File: config.mk
export PLATFORM = ihp-sg13g2
export DESIGN_NAME = flux_frame_sequencer
export DESIGN_NICKNAME = d
export VERILOG_FILES = /design/src/rtl/flux_seq_pkg.sv /design/src/rtl/flux_frame_sequencer_beat_gate.sv /design/src/rtl/flux_frame_sequencer.sv
export SDC_FILE = /design/constraint.sdc
export NUM_CORES = 1
export LEC_CHECK = 0
export ABC_AREA = 1
export BUFFER_PORTS_ARGS = -buffer_cell sg13g2_buf_4
export CORE_MARGIN = 20
export CORE_UTILIZATION = 38
export CTS_CLUSTER_DIAMETER = 150
export DETAILED_ROUTE_END_ITERATION = 6
export HOLD_SLACK_MARGIN = 0.06
export MAX_ROUTING_LAYER = Metal4
export SYNTH_ARGS = -nofsm -noshare
export SYNTH_HDL_FRONTEND = slang
export SYNTH_SLANG_ARGS = --single-unit
File: constraint.sdc
create_clock -name clk -period 1.4 [get_ports clk]
set_input_delay 0.35 -clock clk [delete_from_list [all_inputs] [get_ports clk]]
set_output_delay 0.35 -clock clk [all_outputs]
set_load 0.02 [all_outputs]
File: src/rtl/flux_seq_pkg.sv
// Shared types and defaults for the spectral flux frame sequencer.
//   seq_state_t : sequencer FSM states
//   bin_idx_t   : bin index at the default frame size
//   DEF_*       : default values for the top-level parameters
package flux_seq_pkg;

    localparam int DEF_BIN_LENGTH     = 10;
    localparam int DEF_DRAIN_CYCLES   = 3;
    localparam int DEF_RESULT_TIMEOUT = 15;

    typedef logic [DEF_BIN_LENGTH:0] bin_idx_t;

    typedef enum logic [2:0] {
        S_IDLE     = 3'd0,
        S_STREAM   = 3'd1,
        S_RESYNC   = 3'd2,
        S_DRAIN    = 3'd3,
        S_DONE     = 3'd4,
        S_WAIT_RES = 3'd5
    } seq_state_t;

endpackage

File: src/rtl/flux_frame_sequencer_beat_gate.sv
// Refractory gate on the flux beat decision.
//   clk, reset_n  : clock, asynchronous active-low reset
//   result_stb    : a flux result is consumed this cycle
//   timeout_stb   : the flux result for this frame never arrived
//   beat_valid    : raw beat decision, meaningful with result_stb
//   beat_out      : 1-cycle pulse for an accepted beat
//   beat_interval : frames since the previous accepted beat, held
module flux_frame_sequencer_beat_gate #(
    parameter int MIN_BEAT_GAP = 8,
    parameter int IW           = 8
) (
    input  logic          clk,
    input  logic          reset_n,
    input  logic          result_stb,
    input  logic          timeout_stb,
    input  logic          beat_valid,
    output logic          beat_out,
    output logic [IW-1:0] beat_interval
);

    logic [IW-1:0] frames_since_beat;

    function automatic logic [IW-1:0] sat_inc(input logic [IW-1:0] v);
        return (&v) ? v : v + 1'b1;
    endfunction

    // The count includes the frame carrying the beat, so the accepted
    // beat's frame restarts the count at 1, not 0.
    always_ff @(posedge clk or negedge reset_n) begin
        if (!reset_n) begin
            frames_since_beat <= '0;
            beat_out          <= 1'b0;
            beat_interval     <= '0;
        end else begin
            beat_out <= 1'b0;
            if (result_stb) begin
                if (beat_valid && (frames_since_beat >= IW'(MIN_BEAT_GAP))) begin
                    beat_out          <= 1'b1;
                    beat_interval     <= frames_since_beat;
                    frames_since_beat <= IW'(1);
                end else begin
                    frames_since_beat <= sat_inc(frames_since_beat);
                end
            end else if (timeout_stb) begin
                frames_since_beat <= sat_inc(frames_since_beat);
            end
        end
    end

endmodule

File: src/rtl/flux_frame_sequencer.sv
// Frame sequencer between the FFT magnitude stream and spectral_flux.
// Forwards one frame of N mag_sq bins with a bin index, drains the flux
// pipeline, pulses frame_done, waits for the flux result and gates beats.
//   clk, reset_n                     : clock, asynchronous active-low reset
//   enable                           : run/stop, sampled at frame boundaries
//   in_valid/in_ready/in_mag/in_last : upstream bin stream
//   mag_valid/mag_sq/bin_index       : registered bin stream to flux
//   frame_done                       : 1-cycle end-of-frame pulse to flux
//   flux_valid/beat_valid            : flux result
//   beat_out/beat_interval           : gated beat and its interval in frames
//   frame_count                      : completed frames (wraps)
//   busy                             : sequencer not idle
//   err_short/err_long/err_timeout   : sticky framing/result errors
module flux_frame_sequencer
    import flux_seq_pkg::*;
#(
    parameter int N              = 1024,
    parameter int W              = 32,
    parameter int BIN_LENGTH     = DEF_BIN_LENGTH,
    parameter int DRAIN_CYCLES   = DEF_DRAIN_CYCLES,
    parameter int RESULT_TIMEOUT = DEF_RESULT_TIMEOUT,
    parameter int MIN_BEAT_GAP   = 8,
    parameter int IW             = 8
) (
    input  logic                clk,
    input  logic                reset_n,
    input  logic                enable,
    input  logic                in_valid,
    output logic                in_ready,
    input  logic [W-1:0]        in_mag,
    input  logic                in_last,
    output logic                mag_valid,
    output logic [W-1:0]        mag_sq,
    output logic [BIN_LENGTH:0] bin_index,
    output logic                frame_done,
    input  logic                flux_valid,
    input  logic                beat_valid,
    output logic                beat_out,
    output logic [IW-1:0]       beat_interval,
    output logic [IW-1:0]       frame_count,
    output logic                busy,
    output logic                err_short,
    output logic                err_long,
    output logic                err_timeout
);

    localparam int BW = BIN_LENGTH + 1;
    localparam int DW = $clog2(DRAIN_CYCLES + 1);
    localparam int TW = $clog2(RESULT_TIMEOUT + 1);
    localparam logic [BW-1:0] LAST_BIN   = BW'(N - 1);
    localparam logic [DW-1:0] DRAIN_LAST = DW'(DRAIN_CYCLES - 1);
    localparam logic [TW-1:0] TIMER_LAST = TW'(RESULT_TIMEOUT - 1);

    seq_state_t    state;
    logic [BW-1:0] bin_cnt;
    logic [DW-1:0] drain_cnt;
    logic [TW-1:0] timer;
    logic          xfer;
    logic          result_stb;
    logic          timeout_stb;

    // in_ready is registered and high exactly in STREAM/RESYNC.
    assign xfer        = in_valid & in_ready;
    assign result_stb  = (state == S_WAIT_RES) && flux_valid;
    assign timeout_stb = (state == S_WAIT_RES) && !flux_valid && (timer == TIMER_LAST);

    always_ff @(posedge clk or negedge reset_n) begin
        if (!reset_n) begin
            state       <= S_IDLE;
            in_ready    <= 1'b0;
            busy        <= 1'b0;
            mag_valid   <= 1'b0;
            mag_sq      <= '0;
            bin_index   <= '0;
            bin_cnt     <= '0;
            frame_done  <= 1'b0;
            frame_count <= '0;
            err_short   <= 1'b0;
            err_long    <= 1'b0;
            err_timeout <= 1'b0;
            drain_cnt   <= '0;
            timer       <= '0;
        end else begin
            mag_valid  <= 1'b0;
            frame_done <= 1'b0;
            case (state)
                S_IDLE: begin
                    if (enable) begin
                        state    <= S_STREAM;
                        bin_cnt  <= '0;
                        in_ready <= 1'b1;
                        busy     <= 1'b1;
                    end
                end
                S_STREAM: begin
                    if (xfer) begin
                        mag_valid <= 1'b1;
                        mag_sq    <= in_mag;
                        bin_index <= bin_cnt;
                        bin_cnt   <= bin_cnt + 1'b1;
                        if (in_last) begin
                            // bin_cnt never exceeds LAST_BIN in STREAM
                            if (bin_cnt != LAST_BIN) begin
                                err_short <= 1'b1;
                            end
                            state     <= S_DRAIN;
                            in_ready  <= 1'b0;
                            drain_cnt <= '0;
                        end else if (bin_cnt == LAST_BIN) begin
                            err_long <= 1'b1;
                            state    <= S_RESYNC;
                        end
                    end
                end
                S_RESYNC: begin
                    // Overlong frame: swallow bins until the upstream marks the end.
                    if (xfer && in_last) begin
                        state     <= S_DRAIN;
                        in_ready  <= 1'b0;
                        drain_cnt <= '0;
                    end
                end
                S_DRAIN: begin
                    if (drain_cnt == DRAIN_LAST) begin
                        state <= S_DONE;
                    end else begin
                        drain_cnt <= drain_cnt + 1'b1;
                    end
                end
                S_DONE: begin
                    frame_done <= 1'b1;
                    state      <= S_WAIT_RES;
                    timer      <= '0;
                end
                S_WAIT_RES: begin
                    if (flux_valid || (timer == TIMER_LAST)) begin
                        if (flux_valid) begin
                            frame_count <= frame_count + 1'b1;
                        end else begin
                            err_timeout <= 1'b1;
                        end
                        if (enable) begin
                            state    <= S_STREAM;
                            bin_cnt  <= '0;
                            in_ready <= 1'b1;
                        end else begin
                            state <= S_IDLE;
                            busy  <= 1'b0;
                        end
                    end else begin
                        timer <= timer + 1'b1;
                    end
                end
                default: begin
                    state    <= S_IDLE;
                    in_ready <= 1'b0;
                    busy     <= 1'b0;
                end
            endcase
        end
    end

    flux_frame_sequencer_beat_gate #(
        .MIN_BEAT_GAP (MIN_BEAT_GAP),
        .IW           (IW)
    ) u_beat_gate (
        .clk           (clk),
        .reset_n       (reset_n),
        .result_stb    (result_stb),
        .timeout_stb   (timeout_stb),
        .beat_valid    (beat_valid),
        .beat_out      (beat_out),
        .beat_interval (beat_interval)
    );

endmodule

# After elaboration in Yosys (flattened, before gate mapping)
# Index checks and enable logic that the tools add are counted.
[op_classes]
addsub = 5
n_lt_le_gt_ge = 1
n_eq_ne = 19
n_mux = 39
bitwise_logic = 5
reduce_logical = 27
[ops]
columns = ["operator", "count"]
rows = [
  ["2-to-1 mux 11 bit", 3],
  ["case mux 11 bit (3 select lines)", 1],
  ["2-to-1 mux 8 bit", 4],
  ["2-to-1 mux 3 bit", 7],
  ["case mux 3 bit (6 select lines)", 1],
  ["adder 8 x 1 -> 8 bit (second input constant)", 2],
  ["!= test 2 bit (second input constant)", 8],
  ["2-to-1 mux 1 bit", 14],
  ["AND reduction 4 bit", 3],
  ["adder 11 x 1 -> 11 bit (second input constant)", 1],
  ["equality test 11 x 10 -> 1 bit (second input constant)", 1],
  ["!= test 11 x 10 -> 1 bit (second input constant)", 1],
  ["AND reduction 5 bit", 2],
  ["AND reduction 3 bit", 3],
  ["greater-or-equal comparator 8 x 4 -> 1 bit (second input constant)", 1],
  ["2-to-1 mux 2 bit", 4],
  ["case mux 4 bit (2 select lines)", 1],
  ["AND reduction 8 bit", 1],
  ["equality test 3 x 2 -> 1 bit (second input constant)", 2],
  ["equality test 3 bit (second input constant)", 2],
  ["case mux 2 bit (3 select lines)", 1],
  ["AND reduction 2 bit", 3],
  ["AND reduction 6 bit", 1],
  ["nonzero test 3 bit", 2],
  ["19 further kinds", 27],
]
[totals]
register_bits = 95
in_bits = 39
out_inout_bits = 67
elab_cells = 113

# Depth between registers and ports, before layout
[depth]
ltp_word = 5
depth_mapped = 12
depth_no_buf = 12

# Hierarchy
# Synthesis repeated with hierarchy kept, for this count alone.
[unflattened]
hier_cells = 385
hier_area_um2 = 7475.3
[by_module_without_submodules]
columns = ["module", "n_inst", "cells_per_inst", "area_per_inst_um2", "seq_area_each_um2"]
rows = [
  ["flux_frame_sequencer", 1, 294, 6023.8, 3821.1],
  ["flux_frame_sequencer_beat_gate", 1, 91, 1451.5, 832.8],
]

# Worst setup path after synthesis
# OpenSTA, ideal clock, no wires.
[synth_path]
path_kind = "input -> register"
startpoint = "input flux_valid"
endpoint = "register frame_count[7]"
setup_ns = 0.124
arrival_ns = 1.067
setup_slack_ns = 0.209
path_stages = 8
path_buffers = 0
cell_sequence = "nand3_1 > nor3_2 > nand2_2 > nor2b_2 > nand2_2 > nor2b_2 > nand2_2 > xnor2_1"
[synth_via]
elab_chain_cells = 2
[synth_rtl]
columns = ["item", "line_no", "text"]
rows = [
  ["start: declaration", "flux_frame_sequencer.sv:36", "input logic flux_valid,"],
  ["logical OR 1 bit", "flux_frame_sequencer.sv:136", "if (flux_valid || (timer == TIMER_LAST)) begin"],
  ["AND reduction 3 bit (no source line) (*)", "--", ""],
  ["end signal: assignment", "flux_frame_sequencer.sv:138", "frame_count <= frame_count + 1'b1;"],
  ["end: declaration", "flux_frame_sequencer.sv:40", "output logic [IW-1:0] frame_count,"],
]
# Mark *: on every way between the ends. The rest lies on a longest branch, timed or not.
# A chain may end at the register's enable or synchronous reset.

# Final worst setup path
[layout_path]
startpoint = "register u_beat_gate.frames_since_beat[1]"
endpoint = "register u_beat_gate.frames_since_beat[3]"
[layout_via]
elab_chain_cells = 4
[layout_rtl]
columns = ["item", "line_no", "text"]
rows = [
  ["start: declaration", "flux_frame_sequencer_beat_gate.sv:21", "logic [IW-1:0] frames_since_beat;"],
  ["start signal: assignment", "flux_frame_sequencer_beat_gate.sv:42", "frames_since_beat <= sat_inc(frames_since_beat);"],
  ["start signal: assignment", "flux_frame_sequencer_beat_gate.sv:45", "frames_since_beat <= sat_inc(frames_since_beat);"],
  ["adder 8 x 1 -> 8 bit (tied with other cells)", "flux_frame_sequencer_beat_gate.sv:24", "return (&v) ? v : v + 1'b1;"],
  ["2-to-1 mux 8 bit / logical AND 1 bit (equally long branches)", "flux_frame_sequencer_beat_gate.sv:24, flux_frame_sequencer_beat_gate.sv:37", ""],
  ["2-to-1 mux 8 bit, on equally long branches", "flux_frame_sequencer_beat_gate.sv:44, flux_frame_sequencer_beat_gate.sv:37", ""],
  ["2-to-1 mux 8 bit (*)", "flux_frame_sequencer_beat_gate.sv:36", "if (result_stb) begin"],
]
# Mark *: on every way between the ends. The rest lies on a longest branch, timed or not. The select of a mux whose other input is x is not followed.

==> results.sh <==
export IMPL_status="complete, but fails checks"
export IMPL_violations="max-fanout violations"
export IMPL_finalNetCount=575
export IMPL_finalSetupViolCount=0
export IMPL_cts_path_max_buffers=2
export IMPL_worst_setup_path_type="flop to flop"
export IMPL_hold_class="primary input to flop"
export IMPL_min_period_ns=1.27
export IMPL_antenna_left=0
export IMPL_synthMuxAreaShare_pct=8.03
export IMPL_cpPeakStageDelay_ns=0.20
export IMPL_h_tree_depth=4
export IMPL_grt_usage_pct=8.39
export IMPL_synth_distinct_cells=29
export IMPL_worst_clock_skew_ns=0.00384
export IMPL_hold_buffers=0
export IMPL_diodes=0
export IMPL_synth_seq_area_share_pct=62.4
export IMPL_pin_count=106
export IMPL_ir_drop_v=0.00577
export IMPL_slew_violations=0
export IMPL_synth_area_leaders="dfrbpq_1, mux2_1, o21ai_1, nand2_1, nor2_1"
export IMPL_setup_slack_ns=0.128
export IMPL_ys_flop_type="dfrbpq_1"
export IMPL_end_kind="flop"
export IMPL_routedWlPerCell_um=26.1
export IMPL_synth_simple_area_share_pct=14.4
export IMPL_syn_num_nets=415
export IMPL_grt_first_pass_wirelength_mm=22.2
export IMPL_worstPathMaxFanout=4
export IMPL_drv_fanout=1
export IMPL_synth_top_cell_area_share_pct=62.4
export IMPL_critPathSlowestCell="dfrbpq_1"
export IMPL_vias=3129
export IMPL_dp_hpwl_mm=11.0
export IMPL_taps=0
export IMPL_synth_comb_area_leader="simple AND/OR/NAND/NOR gates"
export IMPL_worst_pin_slew_ns=0.296
export IMPL_fp_dieArea_um2=32400
export IMPL_area_growth_pct=34.0
export IMPL_cp_common_cell="nand2_1"
export IMPL_hold_ws_ns=0.242
export IMPL_clock_sinks=95
export IMPL_pre_cts_ws_ns=0.0814
export IMPL_first_pass_iters=4
export IMPL_grt_max_degree=17
export IMPL_routed_wl_mm=14.0
export IMPL_n_fill_cell=1035
export IMPL_ys_warn_count=1
export IMPL_p_total_uw=6230
export IMPL_place_inst=515
export IMPL_cts_tree="built"
export IMPL_drv_cap=0
export IMPL_core_area_um2=19000
export IMPL_clock_latency_ns=0.30
export IMPL_power_density_nw_per_um2=624
export IMPL_antenna_found_initial=0
export IMPL_synth_xor_area_share_pct=2.34
export IMPL_crit_chain="nand2_1 -> nor2_2 -> nand2_1 -> nor2_1 -> nand2_1 -> nor2_2 -> nand2_2 -> inv_1 -> o21ai_1 -> o21ai_1"
export IMPL_worstPathRequired_ns=1.56
export IMPL_drc=0
export IMPL_drive_gt1_share_pct=29.5
export IMPL_num_rows=36
export IMPL_fin_cells=535
export IMPL_ys_seq_elements=95
export IMPL_grt_overflow_total=0
export IMPL_clkTransAtPathRegs_ns=0.03
export IMPL_power_leakage_uw=0.645
export IMPL_relSlewSlack_pct=88.2
export IMPL_finalHoldViolCount=0
export IMPL_routabilityCongestion=0.692
export IMPL_drtIter0Drc=81
export IMPL_synth_compound_area_share_pct=7.64
export IMPL_final_period_utilization_pct=90.9
export IMPL_synthCells=376
export IMPL_grt_pass1_vias=3393
export IMPL_post_synth_cell_area_avg_um2=19.8
export IMPL_avgViaCountPerCell=5.85
export IMPL_synth_area_um2=7450
export IMPL_initial_utilization_pct=39.2
export IMPL_fmax_mhz=786
export IMPL_port_buffers=105
export IMPL_final_util_pct=52.5
export IMPL_cts_inserted_buffers=17
export IMPL_start_kind="flop"
export IMPL_cts_root_buf="buf_8"
export IMPL_die_h_um=180
export IMPL_synth_top_cell_by_area="dfrbpq_1"
export IMPL_worstPathArrival_ns=1.44
export IMPL_fp_dieW_um=180
-- per-layer routing --
metal	wire length, um	track usage (%)	up-vias	share of wire (%)
Metal1	-	-	1641	-
Metal5	0	-	-	0
Metal4	117	0	0	0.84
Metal3	6630	10.4	47	47
Metal2	7230	14.1	1441	52
-- state kept, by name (all words and copies together), names as in the netlist, 2 cells and up --
register / count
drain_cnt: 2
bin_cnt: 11
mag_sq: 32
state: 3
u_beat_gate.frames_since_beat: 8
u_beat_gate.beat_interval: 8
bin_index: 11
timer: 4
frame_count: 8
-- what timing repair did --
item	in CTS	in global routing
setup buffers	0	2
setup endpoints to repair	0	7
gates resized for setup	0	3
-- through the flow --
step	area (um2)	TNS [ns]
3_3_place_gp	9200	0
4_1_cts	9960	0
2_1_floorplan	7450	0
6_report	9990	0
3_5_place_dp	9200	0
5_1_grt	9990	-0.00525
-- path summary, 6_finish.rpt --
| path | startpoint | to | slack (ns) | cells after the start |
|---|---|---|---|---|
| setup / recovery | u_beat_gate.frames_since_beat[1]$_DFFE_PN0P_ | u_beat_gate.frames_since_beat[3]$_DFFE_PN0P_ | 0.13 | 10 |
| setup reg to reg | u_beat_gate.frames_since_beat[1]$_DFFE_PN0P_ | u_beat_gate.frames_since_beat[3]$_DFFE_PN0P_ | 0.13 | 10 |
| min in group asynchronous | reset_n | bin_cnt[1]$_DFFE_PN0P_ | 0.28 | 1 |
| max in group asynchronous | reset_n | frame_count[3]$_DFFE_PN0P_ | 0.75 | 3 |
| hold reg to reg | err_timeout$_DFFE_PN0P_ | err_timeout$_DFFE_PN0P_ | 0.28 | 1 |
| hold / removal | in_mag[0] | mag_sq[0]$_DFFE_PN0P_ | 0.24 | 2 |
-- Yosys cell counts, types with 4 or more instances --
cell type,number
inv_1,39
nand2_1,35
xnor2_1,9
o21ai_1,31
buf_8,4
nor2_1,34
mux2_1,33
dfrbpq_1,95
nor3_2,4
nand2_2,9
nand3_1,14
nand4_1,5
nor3_1,5
nand2b_1,7
a21oi_1,24
-- report_power, final --
part | total, uW | internal (uW) | switching (uW)
Sequential | 3600 | 3600 | 0.904
Combinational | 118 | 65.6 | 52.0
Clock | 2510 | 1710 | 801
-- area by class of cell --
cell class	instances	area, um2	share of cell area [%]
clock inverters	1	5.44	0.0545
flip-flops and latches	95	4650	46.6
repair buffers	148	1890	18.9
inverters	44	256	2.56
clock buffers	17	749	7.50
multi-input cells	230	2430	24.4
-- worst max-delay path, delay by kind of cell, from the launching register on --
family	cells	cell delay [ns]
AOI/OAI and AO/OA	2	0.13
buffers and inverters	1	0.10
DFF	1	0.20
and+or+nand+nor	7	0.71
-- logic make-up after synthesis --
family,count (synthesis)
flops,95
buf+inv,51
xor+xnor,12
mux,33
compound gates,61
simple gates,124
-- layout by cell type (no fill, tap or decap), drive strengths merged, types with 7 or more instances in the layout --
cell and count:
o21ai 31, inv 45, buf 165, dfrbpq 95
a21oi 24, nand3 14, nand2 44, mux2 33
nor2 36, xnor2 9, nor3 9, nand2b 7
Note: power is estimated with default switching activity, not from simulation.
